**config.mk**
```make
export PLATFORM = ihp-sg13g2
export DESIGN_NAME = stream_cipher_flat
export DESIGN_NICKNAME = d
export VERILOG_FILES = /design/src/rtl/stream_cipher_pkg.sv /design/src/rtl/stream_cipher_if.sv /design/src/rtl/stream_cipher_key_table.sv /design/src/rtl/stream_cipher.sv /design/src/flat_wrapper.sv
export SDC_FILE = /design/constraint.sdc
export NUM_CORES = 1
export LEC_CHECK = 0
export ABC_CLOCK_PERIOD_IN_PS = 3200
export BUFFER_PORTS_ARGS = -buffer_cell sg13g2_buf_2
export CAP_MARGIN = 20
export CORE_UTILIZATION = 40
export CTS_CLUSTER_DIAMETER = 80
export DETAILED_ROUTE_END_ITERATION = 7
export GPL_TIMING_DRIVEN = 1
export SLEW_MARGIN = 20
export SYNTH_ARGS = -nofsm -noshare
export SYNTH_HDL_FRONTEND = slang
export SYNTH_SLANG_ARGS = --single-unit
```
**constraint.sdc**
```tcl
create_clock -name Clk -period 3.2 [get_ports Clk]
set_input_delay 0.16 -clock Clk [delete_from_list [all_inputs] [get_ports Clk]]
set_output_delay 0.16 -clock Clk [all_outputs]
set_load 0.1 [all_outputs]
```
**src/rtl/stream_cipher_pkg.sv**
```systemverilog
// Shared types and default widths for the stream cipher datapath.
package cipher_pkg;

    localparam int DEF_DATA_W    = 8;
    localparam int DEF_KEY_DEPTH = 8;
    localparam int DEF_LEN_W     = 8;

    typedef enum logic [1:0] {
        MODE_XOR       = 2'd0,
        MODE_CHAIN_ENC = 2'd1,
        MODE_CHAIN_DEC = 2'd2,
        MODE_RSVD      = 2'd3
    } mode_e;

    typedef enum logic [1:0] {
        IDLE  = 2'd0,
        RUN   = 2'd1,
        FLUSH = 2'd2
    } state_e;

endpackage

```
**src/rtl/stream_cipher_if.sv**
```systemverilog
// Packet, key-programming and data handshake signals of the stream cipher.
interface stream_cipher_if
    import cipher_pkg::*;
#(
    parameter int DATA_W    = DEF_DATA_W,
    parameter int KEY_DEPTH = DEF_KEY_DEPTH,
    parameter int LEN_W     = DEF_LEN_W
);
    localparam int IDX_W = $clog2(KEY_DEPTH);

    logic              KeyWe;
    logic [IDX_W-1:0]  KeyAddr;
    logic [DATA_W-1:0] KeyIn;
    logic [IDX_W:0]    NumKeys;
    logic [1:0]        Mode;
    logic [DATA_W-1:0] IV;
    logic [7:0]        ID;
    logic              Start;
    logic [LEN_W-1:0]  SizeOfData;
    logic [DATA_W-1:0] DataIn;
    logic              InValid;
    logic              InReady;
    logic [DATA_W-1:0] DataOut;
    logic              OutValid;
    logic              OutReady;
    logic [7:0]        OutID;
    logic              Busy;
    logic              Done;

    modport master (
        output KeyWe, KeyAddr, KeyIn, NumKeys, Mode, IV, ID, Start, SizeOfData,
               DataIn, InValid, OutReady,
        input  InReady, DataOut, OutValid, OutID, Busy, Done
    );

    modport slave (
        input  KeyWe, KeyAddr, KeyIn, NumKeys, Mode, IV, ID, Start, SizeOfData,
               DataIn, InValid, OutReady,
        output InReady, DataOut, OutValid, OutID, Busy, Done
    );

endinterface

```
**src/rtl/stream_cipher_key_table.sv**
```systemverilog
// Key register file: one write port, one combinational read port.
module key_table #(
    parameter int DATA_W    = 8,
    parameter int KEY_DEPTH = 8,
    parameter int IDX_W     = $clog2(KEY_DEPTH)
) (
    input  logic              Clk,
    input  logic              we_i,
    input  logic [IDX_W-1:0]  waddr_i,
    input  logic [DATA_W-1:0] wdata_i,
    input  logic [IDX_W-1:0]  raddr_i,
    output logic [DATA_W-1:0] rdata_o
);

    // Contents survive reset so keys need not be reprogrammed after a reset.
    logic [DATA_W-1:0] mem_q [KEY_DEPTH];

    always_ff @(posedge Clk) begin
        if (we_i) mem_q[waddr_i] <= wdata_i;
    end

    assign rdata_o = mem_q[raddr_i];

endmodule

```
**src/rtl/stream_cipher.sv**
```systemverilog
// Packet-level XOR stream cipher with cycling key table and optional
// ciphertext chaining; one registered output stage with ready/valid.
module stream_cipher
    import cipher_pkg::*;
#(
    parameter int DATA_W    = DEF_DATA_W,
    parameter int KEY_DEPTH = DEF_KEY_DEPTH,
    parameter int LEN_W     = DEF_LEN_W
) (
    input logic            Clk,
    input logic            Reset_n,
    stream_cipher_if.slave bus
);

    localparam int IDX_W = $clog2(KEY_DEPTH);
    localparam int NK_W  = IDX_W + 1;

    state_e            state_q, state_d;
    mode_e             mode_q;
    logic [DATA_W-1:0] chain_q, out_q, key, result;
    logic [7:0]        id_q;
    logic [IDX_W-1:0]  idx_q, last_idx_q;
    logic [LEN_W-1:0]  cnt_q, size_q;
    logic              vld_q, busy_q, busy_d, done_q, done_d;
    logic              start_ok, xfer, out_pop, last_word, chained;
    logic [NK_W-1:0]   nk_eff;

    key_table #(.DATA_W(DATA_W), .KEY_DEPTH(KEY_DEPTH)) u_keys (
        .Clk     (Clk),
        .we_i    (bus.KeyWe && !busy_q),
        .waddr_i (bus.KeyAddr),
        .wdata_i (bus.KeyIn),
        .raddr_i (idx_q),
        .rdata_o (key)
    );

    // Busy is still high in the Done cycle, which blocks a Start there.
    assign start_ok  = bus.Start && (state_q == IDLE) && !busy_q;
    assign xfer      = bus.InValid && bus.InReady;
    assign out_pop   = vld_q && bus.OutReady;
    assign last_word = (cnt_q == size_q - LEN_W'(1));
    assign chained   = (mode_q == MODE_CHAIN_ENC) || (mode_q == MODE_CHAIN_DEC);
    assign result    = bus.DataIn ^ key ^ (chained ? chain_q : '0);
    assign nk_eff    = (bus.NumKeys == '0 || bus.NumKeys > NK_W'(KEY_DEPTH))
                       ? NK_W'(KEY_DEPTH) : bus.NumKeys;

    assign bus.InReady  = (state_q == RUN) && (!vld_q || bus.OutReady);
    assign bus.DataOut  = out_q;
    assign bus.OutValid = vld_q;
    assign bus.OutID    = id_q;
    assign bus.Busy     = busy_q;
    assign bus.Done     = done_q;

    always_comb begin
        state_d = state_q;
        done_d  = 1'b0;
        case (state_q)
            IDLE: begin
                if (start_ok) begin
                    if (bus.SizeOfData != '0) state_d = RUN;
                    else                      done_d  = 1'b1;
                end
            end
            RUN:   if (xfer && last_word) state_d = FLUSH;
            FLUSH: begin
                if (out_pop) begin
                    state_d = IDLE;
                    done_d  = 1'b1;
                end
            end
            default: state_d = IDLE;
        endcase
    end

    assign busy_d = (state_d != IDLE) || (state_q == FLUSH && out_pop);

    always_ff @(posedge Clk or negedge Reset_n) begin
        if (!Reset_n) begin
            state_q    <= IDLE;
            mode_q     <= MODE_XOR;
            chain_q    <= '0;
            out_q      <= '0;
            vld_q      <= 1'b0;
            id_q       <= '0;
            idx_q      <= '0;
            last_idx_q <= '0;
            cnt_q      <= '0;
            size_q     <= '0;
            busy_q     <= 1'b0;
            done_q     <= 1'b0;
        end else begin
            state_q <= state_d;
            busy_q  <= busy_d;
            done_q  <= done_d;
            if (start_ok) begin
                mode_q     <= (mode_e'(bus.Mode) == MODE_RSVD) ? MODE_XOR : mode_e'(bus.Mode);
                chain_q    <= bus.IV;
                id_q       <= bus.ID;
                size_q     <= bus.SizeOfData;
                last_idx_q <= IDX_W'(nk_eff - NK_W'(1));
                idx_q      <= '0;
                cnt_q      <= '0;
            end
            if (xfer) begin
                out_q <= result;
                idx_q <= (idx_q == last_idx_q) ? '0 : idx_q + IDX_W'(1);
                cnt_q <= cnt_q + LEN_W'(1);
                // Encrypt chains on ciphertext out, decrypt on ciphertext in.
                if (mode_q == MODE_CHAIN_ENC) chain_q <= result;
                if (mode_q == MODE_CHAIN_DEC) chain_q <= bus.DataIn;
            end
            if (xfer)              vld_q <= 1'b1;
            else if (bus.OutReady) vld_q <= 1'b0;
        end
    end

endmodule

```
**src/flat_wrapper.sv**
```systemverilog
// flat-port wrapper written by rule: the top's interface ports become plain ports
module stream_cipher_flat import cipher_pkg::*;
#(
    parameter int DATA_W    = DEF_DATA_W,
    parameter int KEY_DEPTH = DEF_KEY_DEPTH,
    parameter int LEN_W     = DEF_LEN_W
)
  (Clk, Reset_n, bus_KeyWe, bus_KeyAddr, bus_KeyIn, bus_NumKeys, bus_Mode, bus_IV, bus_ID, bus_Start, bus_SizeOfData, bus_DataIn, bus_InValid, bus_OutReady, bus_InReady, bus_DataOut, bus_OutValid, bus_OutID, bus_Busy, bus_Done);
  stream_cipher_if #(.DATA_W(DATA_W), .KEY_DEPTH(KEY_DEPTH), .LEN_W(LEN_W)) bus_i ();
  input logic Clk;
  input logic Reset_n;
  input wire logic [$bits(bus_i.KeyWe)-1:0] bus_KeyWe;
  input wire logic [$bits(bus_i.KeyAddr)-1:0] bus_KeyAddr;
  input wire logic [$bits(bus_i.KeyIn)-1:0] bus_KeyIn;
  input wire logic [$bits(bus_i.NumKeys)-1:0] bus_NumKeys;
  input wire logic [$bits(bus_i.Mode)-1:0] bus_Mode;
  input wire logic [$bits(bus_i.IV)-1:0] bus_IV;
  input wire logic [$bits(bus_i.ID)-1:0] bus_ID;
  input wire logic [$bits(bus_i.Start)-1:0] bus_Start;
  input wire logic [$bits(bus_i.SizeOfData)-1:0] bus_SizeOfData;
  input wire logic [$bits(bus_i.DataIn)-1:0] bus_DataIn;
  input wire logic [$bits(bus_i.InValid)-1:0] bus_InValid;
  input wire logic [$bits(bus_i.OutReady)-1:0] bus_OutReady;
  output wire logic [$bits(bus_i.InReady)-1:0] bus_InReady;
  output wire logic [$bits(bus_i.DataOut)-1:0] bus_DataOut;
  output wire logic [$bits(bus_i.OutValid)-1:0] bus_OutValid;
  output wire logic [$bits(bus_i.OutID)-1:0] bus_OutID;
  output wire logic [$bits(bus_i.Busy)-1:0] bus_Busy;
  output wire logic [$bits(bus_i.Done)-1:0] bus_Done;
  assign bus_i.KeyWe = bus_KeyWe;
  assign bus_i.KeyAddr = bus_KeyAddr;
  assign bus_i.KeyIn = bus_KeyIn;
  assign bus_i.NumKeys = bus_NumKeys;
  assign bus_i.Mode = bus_Mode;
  assign bus_i.IV = bus_IV;
  assign bus_i.ID = bus_ID;
  assign bus_i.Start = bus_Start;
  assign bus_i.SizeOfData = bus_SizeOfData;
  assign bus_i.DataIn = bus_DataIn;
  assign bus_i.InValid = bus_InValid;
  assign bus_i.OutReady = bus_OutReady;
  assign bus_InReady = bus_i.InReady;
  assign bus_DataOut = bus_i.DataOut;
  assign bus_OutValid = bus_i.OutValid;
  assign bus_OutID = bus_i.OutID;
  assign bus_Busy = bus_i.Busy;
  assign bus_Done = bus_i.Done;
  stream_cipher #(.DATA_W(DATA_W), .KEY_DEPTH(KEY_DEPTH), .LEN_W(LEN_W)) u_core (.Clk(Clk), .Reset_n(Reset_n), .bus(bus_i));
endmodule
```
# Word-level counts from Yosys, hierarchy flattened
# Memory sizes are Yosys's and may differ from the RTL's.
# Cells that the tools add are included.
word_totals:
  elab_cells: 72
  register_bits: 53
  input_bits: 55
  mem_bits_rw: 64
  mem_count: 1
  output_inout_bits: 20
memory_table:
  columns: ["name", "words", "word_bits", "read_ports", "rd_ports_with_merged_regs", "wr", "line", "text"]
  rows:
  - ["u_core.u_keys.mem_q", 8, 8, 1, 0, 1, "stream_cipher_key_table.sv:16", "logic [DATA_W-1:0] mem_q [KEY_DEPTH];"]
classes:
  n_lt_le_gt_ge: 1
  n_reduce_logical: 20
  add_sub_neg: 4
  n_mux: 25
  eq_ne: 7
  bitwise: 2
ops:
  columns: ["op", "n"]
  rows:
  - ["two-way mux 8 bit", 7]
  - ["XOR 8 bit", 2]
  - ["two-way mux 3 bit", 4]
  - ["two-way mux 2 bit", 5]
  - ["adder 8 x 1 -> 8 bit (second input constant)", 1]
  - ["== test 8 bit", 1]
  - ["logical AND 1 bit", 8]
  - ["nonzero test 8 bit", 1]
  - ["subtractor 8 x 1 -> 8 bit (second input constant)", 1]
  - ["two-way mux 1 bit", 7]
  - ["== test 2 bit (second input constant)", 3]
  - ["one-hot mux 2 bit (3 select lines)", 1]
  - ["nonzero test 2 bit", 3]
  - ["== test 2 x 1 -> 1 bit (second input constant)", 2]
  - ["> comparator 4 bit (second input constant)", 1]
  - ["zero test 4 bit", 1]
  - ["logical OR 1 bit", 4]
  - ["adder 3 x 1 -> 3 bit (second input constant)", 1]
  - ["== test 3 bit", 1]
  - ["subtractor 3 x 1 -> 3 bit (second input constant)", 1]
  - ["zero test 1 bit", 2]
  - ["zero test 2 bit", 1]
  - ["one-hot mux 1 bit (2 select lines)", 1]

# Longest topological paths before layout
# Gate-level depths: netlist of run 1.
depth:
  ltp_word: 9
  depth_mapped: 7
  depth_no_buf: 5

# Hierarchy
# Synthesis of run 1 repeated with hierarchy kept, for this count alone.
hier_totals:
  cells_unflattened: 482
  hier_area_um2: 10635.7
modules_own_cells:
  columns: ["module", "n_inst", "seq_area_each_um2", "cells_each", "area_per_inst_um2"]
  rows:
  - ["key_table", 1, 3135.3, 175, 5370.6]
  - ["stream_cipher", 1, 2596.4, 307, 5265.1]

# Worst setup path after synthesis of run 1
# Ideal clock, no wire load.
synth_path:
  path_kind: "register to register"
  startpoint: "register u_core.vld_q (netlist: u_core.bus.OutValid)"
  endpoint: "register u_core.cnt_q[2]"
  arrival_time_ns: 1.181
  setup_ns: 0.128
  path_buffers: 2
  required_ns: 3.072
  stages_incl_launch_ff: 8
  setup_slack_ns: 1.890
  path_cell_list: "dfrbpq_1 nand2b_1 nand3_1 buf_1 and2_1 buf_1 o21ai_1 o21ai_1"
synth_via:
  elab_chain_cells: 5
synth_rtl:
  columns: ["item", "line", "text"]
  rows:
  - ["from (decl)", "stream_cipher.sv:24", "logic vld_q, busy_q, busy_d, done_q, done_d;"]
  - ["from (signal assigned)", "stream_cipher.sv:83", "vld_q <= 1'b0;"]
  - ["from (signal assigned)", "stream_cipher.sv:112", "if (xfer) vld_q <= 1'b1;"]
  - ["from (signal assigned)", "stream_cipher.sv:113", "else if (bus.OutReady) vld_q <= 1'b0;"]
  - ["zero test 1 bit (*)", "stream_cipher.sv:47", "assign bus.InReady = (state_q == RUN) && (!vld_q || bus.OutReady);"]
  - ["logical OR 1 bit (*)", "stream_cipher.sv:47", null]
  - ["logical AND 1 bit (*)", "stream_cipher.sv:47", null]
  - ["logical AND 1 bit (*)", "stream_cipher.sv:39", "assign xfer = bus.InValid && bus.InReady;"]
  - ["two-way mux 8 bit or nonzero test 2 bit (tied branches)", null, null]
  - ["to (signal assigned)", "stream_cipher.sv:107", "cnt_q <= cnt_q + LEN_W'(1);"]
  - ["to (decl)", "stream_cipher.sv:23", "logic [LEN_W-1:0] cnt_q, size_q;"]
# Mark *: on every way between the ends. The rest lies on a longest branch, timed or not.
# A chain may end at the register's enable or synchronous reset.

# Worst setup path in the final report of run 1
layout_path:
  startpoint: "register u_core.idx_q[0]"
  endpoint: "register u_core.chain_q[3]"
layout_via:
  elab_chain_cells: 6
layout_rtl:
  columns: ["item", "line", "text"]
  rows:
  - ["from (decl)", "stream_cipher.sv:22", "logic [IDX_W-1:0] idx_q, last_idx_q;"]
  - ["from (signal assigned)", "stream_cipher.sv:106", "idx_q <= (idx_q == last_idx_q) ? '0 : idx_q + IDX_W'(1);"]
  - ["memory (8 x 8 bit)", null, null]
  - ["XOR 8 bit (2 in series)", "stream_cipher.sv:43", "assign result = bus.DataIn ^ key ^ (chained ? chain_q : '0);"]
  - ["two-way mux 8 bit", "stream_cipher.sv:109", "if (mode_q == MODE_CHAIN_ENC) chain_q <= result;"]
  - ["two-way mux 8 bit", "stream_cipher.sv:110", "if (mode_q == MODE_CHAIN_DEC) chain_q <= bus.DataIn;"]
  - ["two-way mux 8 bit", "stream_cipher.sv:104", "if (xfer) begin"]
  - ["to (signal assigned)", "stream_cipher.sv:97", "chain_q <= bus.IV;"]
  - ["to (signal assigned)", "stream_cipher.sv:109", null]
  - ["to (signal assigned)", "stream_cipher.sv:110", null]
  - ["to (decl)", "stream_cipher.sv:20", "logic [DATA_W-1:0] chain_q, out_q, key, result;"]
# No other way between the ends.

==> results.sh, run 1 <==
export IMPL_status="complete, but fails checks"
export IMPL_violations="fanout limit"
export IMPL_grt_overflow=0
export IMPL_cts_max_level=5
export IMPL_cts_resized=0
export IMPL_hp_start="bus_NumKeys[2]"
export IMPL_min_path_cells=3
export IMPL_dp_cells=677
export IMPL_die_w_um=202
export IMPL_final_setup_viol_count=0
export IMPL_routedWlPerCell_um=27.3
export IMPL_cts_tree="done"
export IMPL_design_area_um2=14000
export IMPL_final_util_pct=51.9
export IMPL_crit_arrival_ns=2.03
export IMPL_finalSetupTns_ns=0
export IMPL_ys_seq_elements=117
export IMPL_skew_ns=0.0162
export IMPL_areaGrowthSynthToFinish_pct=26.0
export IMPL_postSynthCellCount=550
export IMPL_grt_max_degree=17
export IMPL_layout_commonest_cell="dfrbpq_1"
export IMPL_final_cell_mix="117 x dfrbpq_1, 116 x mux2_1, 74 x buf_2"
export IMPL_timing_rr_end="u_core.chain_q[3]$_DFF_PN0_"
export IMPL_reg2reg_from="u_core.idx_q[0]$_DFFE_PN0P_"
export IMPL_cp_max_fo=8
export IMPL_regArea_um2=5730
export IMPL_cts_root_buffer="buf_8"
export IMPL_synth_avg_cell_area_um2=20.3
export IMPL_nWellTaps=0
export IMPL_grt_pass1_wl_um=33000
export IMPL_final_nets=805
export IMPL_slowest_delay_ns=0.26
export IMPL_hold_path_end="u_core.last_idx_q[2]$_DFFE_PN0P_"
export IMPL_period_share_pct=55.9
export IMPL_die_area_um2=40800
export IMPL_fin_cells=759
export IMPL_worst_setup_path_start_kind="flip-flop"
export IMPL_place_area_um2=12100
export IMPL_tightest_slew_ns=0.975
export IMPL_antenna_found_initial=0
export IMPL_numCtsBuffers=49
export IMPL_crit_top_cell="buf_1"
export IMPL_port_buffers=74
export IMPL_path_clk_slew_ns=0.02
export IMPL_ys_seq_area_share_pct=51.4
export IMPL_crit_slowest_cell="buf_1"
export IMPL_synth_main_ff_cell="dfrbpq_1"
export IMPL_cts_buffer_depth=3
export IMPL_critPathKind="flip-flop to flip-flop"
export IMPL_rrSetupSlack_ns=1.41
export IMPL_worst_setup_path_end_kind="flip-flop"
export IMPL_row_count=43
export IMPL_yosys_cell_types_count=35
export IMPL_post_place_ws_ns=1.38
export IMPL_coreArea_um2=27100
export IMPL_grt_pass1_vias=4888
export IMPL_gp_congestion=0.515
export IMPL_drt_iter0_drc=260
export IMPL_diodes=0
export IMPL_syn_cell_area_um2=11100
export IMPL_fillCellCount=1451
export IMPL_io_pins=75
export IMPL_path_cells="buf_1, buf_1, buf_1, mux2_1, mux4_1, or3_1, nand3_1, nand3b_1"
export IMPL_vias_per_cell=5.96
export IMPL_required_ns=3.44
export IMPL_yosys_warnings=1
export IMPL_drive_gt1_share_pct=19.6
export IMPL_initial_core_util_pct=41.2
export IMPL_setup_ws_ns=1.41
export IMPL_hold_violations=0
export IMPL_vias=4526
export IMPL_clk_latency_ns=0.37
export IMPL_firstDrtPassIters=4
export IMPL_maxCapViolCount=0
export IMPL_powerDensity_nw_per_um2=512
export IMPL_finalCriticalPeriod_ns=1.79
export IMPL_clock_sinks=117
export IMPL_slew_headroom_pct=61.1
export IMPL_die_h_um=202
export IMPL_dp_hpwl_um=14800
export IMPL_rsz0062_at_grt="false"
export IMPL_ir_drop_mv=8.16
export IMPL_multi_input_area_um2=4880
export IMPL_reg2regPathDepth=8
export IMPL_track_usage_pct=6.97
export IMPL_wirelength_um=20700
export IMPL_p_leak_nw=924
export IMPL_fanout_violations=1
export IMPL_timing_fmax_mhz=560
export IMPL_drt_antenna_violating_nets=0
export IMPL_hold_class="input pin to flip-flop"
export IMPL_drc=0
export IMPL_finalMaxSlewViolations=0
layout make-up:
class                           count  share of cell area, %
Multi-Input combinational cell    365                   34.7
Tie cell                           64                   3.31
Timing Repair Buffer              130                   9.10
Clock buffer                       49                   10.7
Inverter                           23                  0.892
Clock inverter                     11                  0.426
Sequential cell                   117                   40.8
registers in the layout, summed over array words and instances (netlist names):
| register | count |
|---|---|
| u_core.bus.OutID | 8 |
| u_core.chain_q | 8 |
| u_core.bus.Busy | 1 |
| u_core.cnt_q | 8 |
| u_core.mode_q | 2 |
| u_core.bus.OutValid | 1 |
| u_core.idx_q | 3 |
| u_core.bus.Done | 1 |
| u_core.last_idx_q | 3 |
| u_core.u_keys.mem_q | 64 |
| u_core.bus.DataOut | 8 |
| u_core.state_q | 2 |
| u_core.size_q | 8 |
synth_stat cells, types with 2 or more instances:
cell	n	area share [%]
mux2_1	116	19
buf_1	28	1.8
mux4_1	8	2.7
xnor2_1	12	1.6
buf_8	2	0.42
nor4_1	3	0.29
a21oi_1	14	1.1
xor2_1	4	0.52
buf_2	9	0.73
a21o_1	3	0.34
nand3_1	33	2.7
or2_1	2	0.16
nand2_1	20	1.3
and3_1	3	0.34
inv_1	23	1.1
a22oi_1	10	0.97
a21oi_2	8	1.0
or3_1	10	1.1
nor2b_1	7	0.57
nand2b_1	9	0.73
nand4_1	2	0.20
and2_1	6	0.49
nor3_1	6	0.49
dfrbpq_1	117	51
nand3b_1	10	1.1
nor2_1	12	0.78
and3_2	15	1.7
buf_4	5	0.65
o21ai_1	47	3.8
worst max-delay path by stage:
stage                               startpoint                          end  slack, ns  depth (start not counted)
2_1_floorplan  u_core.bus.OutValid$_DFFE_PN0P_  u_core.cnt_q[2]$_DFFE_PN0P_       1.89                          7
3_3_place_gp       u_core.idx_q[0]$_DFFE_PN0P_  u_core.chain_q[3]$_DFF_PN0_       1.46                          8
3_5_place_dp       u_core.idx_q[0]$_DFFE_PN0P_  u_core.chain_q[1]$_DFF_PN0_       1.38                          8
4_1_cts            u_core.idx_q[0]$_DFFE_PN0P_  u_core.chain_q[3]$_DFF_PN0_       1.38                          8
5_1_grt            u_core.idx_q[0]$_DFFE_PN0P_  u_core.chain_q[1]$_DFF_PN0_       1.26                          8
6_report           u_core.idx_q[0]$_DFFE_PN0P_  u_core.chain_q[3]$_DFF_PN0_       1.41                          8
cell families after synthesis:
group                  synth area share (%)
AO/OA/AOI/OAI                          7.32
XOR/XNOR                               2.08
buffers and inverters                  4.75
flip-flops                             51.4
multiplexers                           21.6
other                                0.0651
AND/OR/NAND/NOR                        12.7
where the power goes:
| group | switching, mW | internal, mW |
|---|---|---|
| Combinational | 1.06 | 0.923 |
| Clock | 0.593 | 1.49 |
| Sequential | 0.270 | 2.85 |
| Total | 1.92 | 5.27 |
critical path, delay by kind of cell, from the launching register on:
family | cells | cell delay [ns]
buf+inv | 3 | 0.65
mux | 2 | 0.46
simple gates | 3 | 0.31
flops | 1 | 0.24
layer usage:
layer,vias to the layer above,share of wire [%],wire length [µm],track usage [%]
Metal5,-,0.18,38,0
Metal1,2406,-,-,-
Metal4,4,1.8,381,0
Metal2,2043,53,11000,17.0
Metal3,73,45,9340,11.5
through the flow:
step | power [mW] | hold slack [ns]
final | 7.19 | 0.0316
after global routing | 7.51 | 0.00818
after CTS | 7.22 | 0.00211
after detailed placement | 5.10 | 0.291
after global placement | 5.05 | 0.289
after floorplan | 4.72 | 0.257
timing repair:
item	CTS	global route
hold endpoints to repair	19	5
setup buffers	0	0
hold buffers	20	2
(Power assumes the default switching activity.)
==> run 2: changes to the inputs <==
--- a/config.mk
+++ b/config.mk
@@ -5,7 +5,8 @@
 export SDC_FILE = /design/constraint.sdc
 export NUM_CORES = 1
 export LEC_CHECK = 0
-export ABC_CLOCK_PERIOD_IN_PS = 3200
+export ABC_AREA = 1
+export ABC_CLOCK_PERIOD_IN_PS = 1700
 export BUFFER_PORTS_ARGS = -buffer_cell sg13g2_buf_2
 export CAP_MARGIN = 20
 export CORE_UTILIZATION = 40
==> constraint.sdc (replaced) <==
create_clock -name Clk -period 1.7 [get_ports Clk]
set_input_delay 0.085 -clock Clk [delete_from_list [all_inputs] [get_ports Clk]]
set_output_delay 0.085 -clock Clk [all_outputs]
set_load 0.1 [all_outputs]
==> results.sh, run 2 <==
export IMPL_synth_top_area_share_pct=53.5
export IMPL_areaGrowthSynthToFinish_pct=33.6
export IMPL_grt_pass1_wl_um=34400
export IMPL_status="complete, but fails checks"
export IMPL_ir_drop_mv=22.1
export IMPL_path_depth=9
export IMPL_syn_cell_area_um2=10700
export IMPL_final_setup_viol_count=0
export IMPL_drt_iter0_drc=239
export IMPL_top_usage_layer="Metal2"
export IMPL_crit_slowest_cell="dlygate4sd3_1"
export IMPL_reg2reg_from="u_core.state_q[1]$_DFF_PN0_"
export IMPL_clock_sinks=117
export IMPL_synth_comb_area_leader="simple AND/OR/NAND/NOR gates"
export IMPL_cts_root_buffer="buf_8"
export IMPL_grt_max_degree=17
export IMPL_setup_ws_ns=0.174
export IMPL_coreArea_um2=25900
export IMPL_synth_compound_area_share_pct=15.5
export IMPL_clk_latency_ns=0.37
export IMPL_yosysTopAreaCell="dfrbpq_1"
export IMPL_drive_gt1_share_pct=18.9
export IMPL_slowest_delay_ns=0.38
export IMPL_crit_path_start="u_core.state_q[1]$_DFF_PN0_"
export IMPL_die_h_um=199
export IMPL_worst_setup_path_end_kind="flip-flop"
export IMPL_finalMaxSlewViolations=0
export IMPL_synthMuxAreaShare_pct=1.86
export IMPL_cts_tree="done"
export IMPL_finalCriticalPeriod_ns=1.53
export IMPL_grtUsagemetal4_pct=0.348
export IMPL_grt_pass1_vias=5293
export IMPL_rrSetupSlack_ns=0.17
export IMPL_gp_congestion=0.470
export IMPL_synth_common_cells="117 x dfrbpq_1, 116 x nand2_1, 84 x o21ai_1"
export IMPL_crit_top_cell="nor2_2"
export IMPL_layout_commonest_cell="dfrbpq_1"
export IMPL_postSynthCellCount=668
export IMPL_die_w_um=199
export IMPL_drt_antenna_violating_nets=0
export IMPL_ys_seq_elements=117
export IMPL_diodes=0
export IMPL_antenna_found_initial=0
export IMPL_vias_per_cell=5.54
export IMPL_wirelength_um=21600
export IMPL_required_ns=1.94
export IMPL_grt_overflow=0
export IMPL_track_usage_pct=7.62
export IMPL_die_area_um2=39500
export IMPL_cts_setup_buffers=0
export IMPL_slew_headroom_pct=87.1
export IMPL_crit_buf_inv=2
export IMPL_drc=0
export IMPL_finalSetupTns_ns=0
export IMPL_path_cells="nand2b_2, nor2_2, nand2_2, buf_2, nor2_2, a21oi_1, a21oi_2, dlygate4sd3_1, o21ai_1"
export IMPL_nWellTaps=0
export IMPL_fillCellCount=1407
export IMPL_synth_area_top_cells="dfrbpq_1 53%, nand2_1 7.9%, o21ai_1 7.1%"
export IMPL_synth_avg_cell_area_um2=16.0
export IMPL_dp_hpwl_um=16000
export IMPL_skew_ns=0.00617
export IMPL_reg2regPathDepth=9
export IMPL_initial_core_util_pct=41.4
export IMPL_cts_buffer_depth=3
export IMPL_cts_max_level=5
export IMPL_worst_setup_path_start_kind="flip-flop"
export IMPL_firstDrtPassIters=4
export IMPL_routedWlPerCell_um=22.9
export IMPL_row_count=42
export IMPL_path_clk_slew_ns=0.02
export IMPL_violations="fanout limit"
export IMPL_period_share_pct=89.8
export IMPL_grt_metal3_usage_pct=12.1
export IMPL_io_pins=75
export IMPL_hold_class="input pin to flip-flop"
export IMPL_use_metal2_pct=18.7
export IMPL_powerDensity_nw_per_um2=925
export IMPL_final_nets=987
export IMPL_numCtsBuffers=49
export IMPL_hp_start="bus_KeyAddr[0]"
export IMPL_port_buffers=74
export IMPL_final_cell_mix="117 x dfrbpq_1, 116 x nand2_1, 84 x o21ai_1"
export IMPL_tightest_slew_ns=0.323
export IMPL_post_place_ws_ns=0.349
export IMPL_synth_main_ff_cell="dfrbpq_1"
export IMPL_rsz0062_at_grt="false"
export IMPL_crit_arrival_ns=1.77
export IMPL_vias=5211
export IMPL_min_path_cells=4
export IMPL_hold_violations=0
export IMPL_p_leak_nw=832
export IMPL_yosys_area_share_simple_pct=20.0
export IMPL_fanout_violations=1
export IMPL_ys_seq_area_share_pct=53.5
export IMPL_critPathKind="flip-flop to flip-flop"
export IMPL_yosys_cell_count_top_type="dfrbpq_1"
export IMPL_synth_xor_area_share_pct=2.57
export IMPL_yosys_cell_types_count=32
export IMPL_cpLargestDelayFamily="buffers and inverters"
export IMPL_maxCapViolCount=0
export IMPL_cp_max_fo=8
export IMPL_yosys_warnings=1
export IMPL_timing_fmax_mhz=655
export IMPL_largest_reg_flops=64
export IMPL_largest_register="u_core.u_keys.mem_q"
run 2: cell types whose count changed in the layout (fill, tap and decap cells not counted), moves of 31 or more:
cell / previous run / this run
dlygate4sd3_1: 22 / 54
o21ai_1: 47 / 84
inv_1: 34 / 65
nor2_1: 12 / 49
mux2_1: 116 / 11
nand2_1: 20 / 116
a21oi_1: 14 / 66
run 2: cell families after synthesis:
| family | count (synthesis) |
|---|---|
| AND/OR/NAND/NOR | 258 |
| AO/OA/AOI/OAI | 173 |
| flip-flops | 117 |
| buffers and inverters | 89 |
| XOR/XNOR | 19 |
| multiplexers | 11 |
| other | 1 |
run 2: worst reg2reg max path: cells and delay by family, from the launching register on:
kind,cells,stage delay (ns)
DFF,1,0.18
AOI/OAI and AO/OA,3,0.22
and+or+nand+nor,4,0.47
buffers and inverters,2,0.53
run 2: final cells by class:
type / count / area (µm²) / area share [%]
Sequential cell: 117 / 5730 / 40.0
Multi-Input combinational cell: 461 / 4280 / 29.9
Timing Repair Buffer: 181 / 1960 / 13.7
Clock buffer: 49 / 1500 / 10.5
Tie cell: 64 / 464 / 3.24
Inverter: 58 / 327 / 2.28
Clock inverter: 11 / 59.9 / 0.418
run 2: layer usage:
metal	wire, µm	vias to the layer above
Metal5	8	-
Metal4	808	2
Metal3	9470	94
Metal2	11300	2332
Metal1	-	2783
run 2: final timing paths:
path / to
min: u_core.u_keys.mem_q[0][0]$_DFFE_PP_
max in group asynchronous: u_core.idx_q[0]$_DFFE_PN0P_
max: u_core.chain_q[1]$_DFF_PN0_
max reg2reg: u_core.chain_q[1]$_DFF_PN0_
min in group asynchronous: u_core.size_q[5]$_DFFE_PN0P_
min reg2reg: u_core.u_keys.mem_q[2][5]$_DFFE_PP_
run 2: what timing repair did:
action / CTS / global route
gates resized for setup: 0 / 4
hold endpoints to repair: 47 / 0
setup endpoints to repair: 0 / 8
hold buffers: 54 / 0
run 2: per-stage QoR:
stage	hold slack, ns	cells	power (mW)	util [%]	area [µm²]
3_5_place_dp	0.256	827	9.14	45.8	11900
4_1_cts	0.00865	941	13.3	55.3	14300
5_1_grt	0.0284	941	13.9	55.3	14300
3_3_place_gp	0.253	827	9.11	45.8	11900
6_report	0.0204	941	13.3	55.3	14300
2_1_floorplan	0.159	731	8.35	-	11200
run 2: report_power, final:
group | internal [mW] | switching (mW)
clock | 2.80 | 1.10
combinational | 1.29 | 2.23
sequential | 5.38 | 0.452
==> run 3: changes to the inputs <==
--- a/config.mk
+++ b/config.mk
@@ -9,6 +9,7 @@
 export ABC_CLOCK_PERIOD_IN_PS = 1700
 export BUFFER_PORTS_ARGS = -buffer_cell sg13g2_buf_2
 export CAP_MARGIN = 20
+export CORE_ASPECT_RATIO = 0.9
 export CORE_UTILIZATION = 40
 export CTS_CLUSTER_DIAMETER = 80
 export DETAILED_ROUTE_END_ITERATION = 7
==> results.sh, run 3 (synthesis gave the netlist of run 2 again) <==
export IMPL_io_pins=75
export IMPL_diodes=0
export IMPL_finalMaxSlewViolations=0
export IMPL_min_path_cells=5
export IMPL_die_h_um=190
export IMPL_whs_ns=0.0266
export IMPL_nWellTaps=0
export IMPL_drt_antenna_violating_nets=0
export IMPL_rsz0062_at_grt="false"
export IMPL_hold_violations=0
export IMPL_drt_iter0_drc=206
export IMPL_routedWlPerCell_um=22.4
export IMPL_initial_core_util_pct=41.3
export IMPL_swShare_pct=28.2
export IMPL_finalCriticalPeriod_ns=1.59
export IMPL_seqPwrFrac_pct=44.2
export IMPL_cts_max_level=5
export IMPL_fanout_violations=1
export IMPL_cts_tree="done"
export IMPL_final_setup_viol_count=0
export IMPL_clock_sinks=117
export IMPL_wirelength_um=21000
export IMPL_p_leak_nw=838
export IMPL_required_ns=1.95
export IMPL_layout_commonest_cell="dfrbpq_1"
export IMPL_drive_gt1_share_pct=18.4
export IMPL_crit_arrival_ns=1.84
export IMPL_grt_max_degree=17
export IMPL_p_switching_mw=3.70
export IMPL_internal_power_mw=9.44
export IMPL_grt_overflow=0
export IMPL_final_nets=984
export IMPL_power_mw=13.1
export IMPL_cts_buffer_depth=3
export IMPL_powerDensity_nw_per_um2=921
export IMPL_track_usage_pct=7.39
export IMPL_reg2regPathDepth=7
export IMPL_clk_latency_ns=0.37
export IMPL_period_share_pct=93.6
export IMPL_power_share_clock_pct=29.6
export IMPL_finalSetupTns_ns=0
export IMPL_metal4_length_um=264
export IMPL_worst_setup_path_start_kind="flip-flop"
export IMPL_numCtsBuffers=49
export IMPL_largest_register="u_core.u_keys.mem_q"
export IMPL_coreArea_um2=26000
export IMPL_gp_congestion=0.494
export IMPL_final_cell_mix="117 x dfrbpq_1, 115 x nand2_1, 84 x o21ai_1"
export IMPL_grt_pass1_vias=5299
export IMPL_row_count=40
export IMPL_skew_ns=0.00363
export IMPL_fillCellCount=1420
export IMPL_maxCapViolCount=0
export IMPL_firstDrtPassIters=4
export IMPL_wl_metal2_um=11600
export IMPL_critPathKind="flip-flop to flip-flop"
export IMPL_timing_fmax_mhz=628
export IMPL_vias_per_cell=5.32
export IMPL_port_buffers=74
export IMPL_path_clk_slew_ns=0.02
export IMPL_dp_hpwl_um=15500
export IMPL_areaGrowthSynthToFinish_pct=33.1
export IMPL_die_area_um2=39500
export IMPL_wl_metal3_um=9120
export IMPL_drc=0
export IMPL_cts_root_buffer="buf_8"
export IMPL_ir_drop_mv=28.3
export IMPL_hold_class="input pin to flip-flop"
export IMPL_pwr_share_comb_pct=26.2
export IMPL_antenna_found_initial=0
export IMPL_vias=4989
export IMPL_tightest_slew_ns=0.323
export IMPL_cp_max_fo=8
export IMPL_grt_pass1_wl_um=33800
export IMPL_largest_reg_flops=64
export IMPL_status="complete, but fails checks"
export IMPL_violations="fanout limit"
export IMPL_slew_headroom_pct=87.1
export IMPL_worst_setup_path_end_kind="flip-flop"
export IMPL_highest_layer="Metal4"
export IMPL_die_w_um=208
==> run 3: metrics by stage <==
stage,instance area [µm²],instances,util [%],setup WS (ns)
after detailed placement,11900,826,45.6,0.314
after global placement,11900,826,45.6,0.334
after global routing,14300,938,54.9,0.0239
after floorplan,11200,731,-,0.0481
after CTS,14300,937,54.9,0.0178
final,14300,938,54.9,0.108
==> run 3: critical path: stages, from the launching register on <==
cell           delay, ns
dfrbpq_1            0.23
nor2_1              0.09
nand2_2             0.14
buf_1               0.19
buf_1               0.18
nor2_1              0.15
a22oi_1             0.09
dlygate4sd3_1       0.40
==> run 3: power groups by stage <==
stage	sequential, mW	combinational, mW	clock [mW]
3_3_place_gp	5.82	3.20	0
3_5_place_dp	5.83	3.24	0
2_1_floorplan	6.38	1.97	0
5_1_grt	5.92	3.81	4.08
4_1_cts	5.82	3.45	3.93
6_report	5.81	3.45	3.89
==> run 3: worst paths after layout <==
path / end / slack [ns] / startpoint
min: u_core.chain_q[5]$_DFF_PN0_ / 0.03 / bus_IV[5]
min in group asynchronous: u_core.cnt_q[2]$_DFFE_PN0P_ / 0.35 / Reset_n
max in group asynchronous: u_core.chain_q[6]$_DFF_PN0_ / 0.85 / Reset_n
max reg2reg: u_core.last_idx_q[0]$_DFFE_PN0P_ / 0.11 / u_core.bus.Busy$_DFF_PN0_
min reg2reg: u_core.u_keys.mem_q[4][4]$_DFFE_PP_ / 0.28 / u_core.u_keys.mem_q[4][4]$_DFFE_PP_
max: u_core.last_idx_q[0]$_DFFE_PN0P_ / 0.11 / u_core.bus.Busy$_DFF_PN0_
==> run 3: area by class of cell <==
| type | instances | area [µm²] | share of cell area [%] |
|---|---|---|---|
| flip-flops and latches | 117 | 5730 | 40.2 |
| clock inverters | 11 | 59.9 | 0.420 |
| inverters | 58 | 325 | 2.28 |
| tie cells | 64 | 464 | 3.26 |
| multi-input cells | 461 | 4290 | 30.1 |
| repair buffers | 178 | 1890 | 13.3 |
| clock buffers | 49 | 1500 | 10.5 |
==> run 3: repair_timing <==
item,CTS,global route
resized for setup,0,2
setup endpoints to repair,0,10
endpoints found under the hold margin,47,0
hold buffers,51,0
setup buffers,0,1
==> run 3: metal layers <==
layer,vias to the layer above,track usage [%]
Metal5,-,0
Metal4,0,0
Metal3,45,11.8
Metal2,2173,18.3
Metal1,2771,-
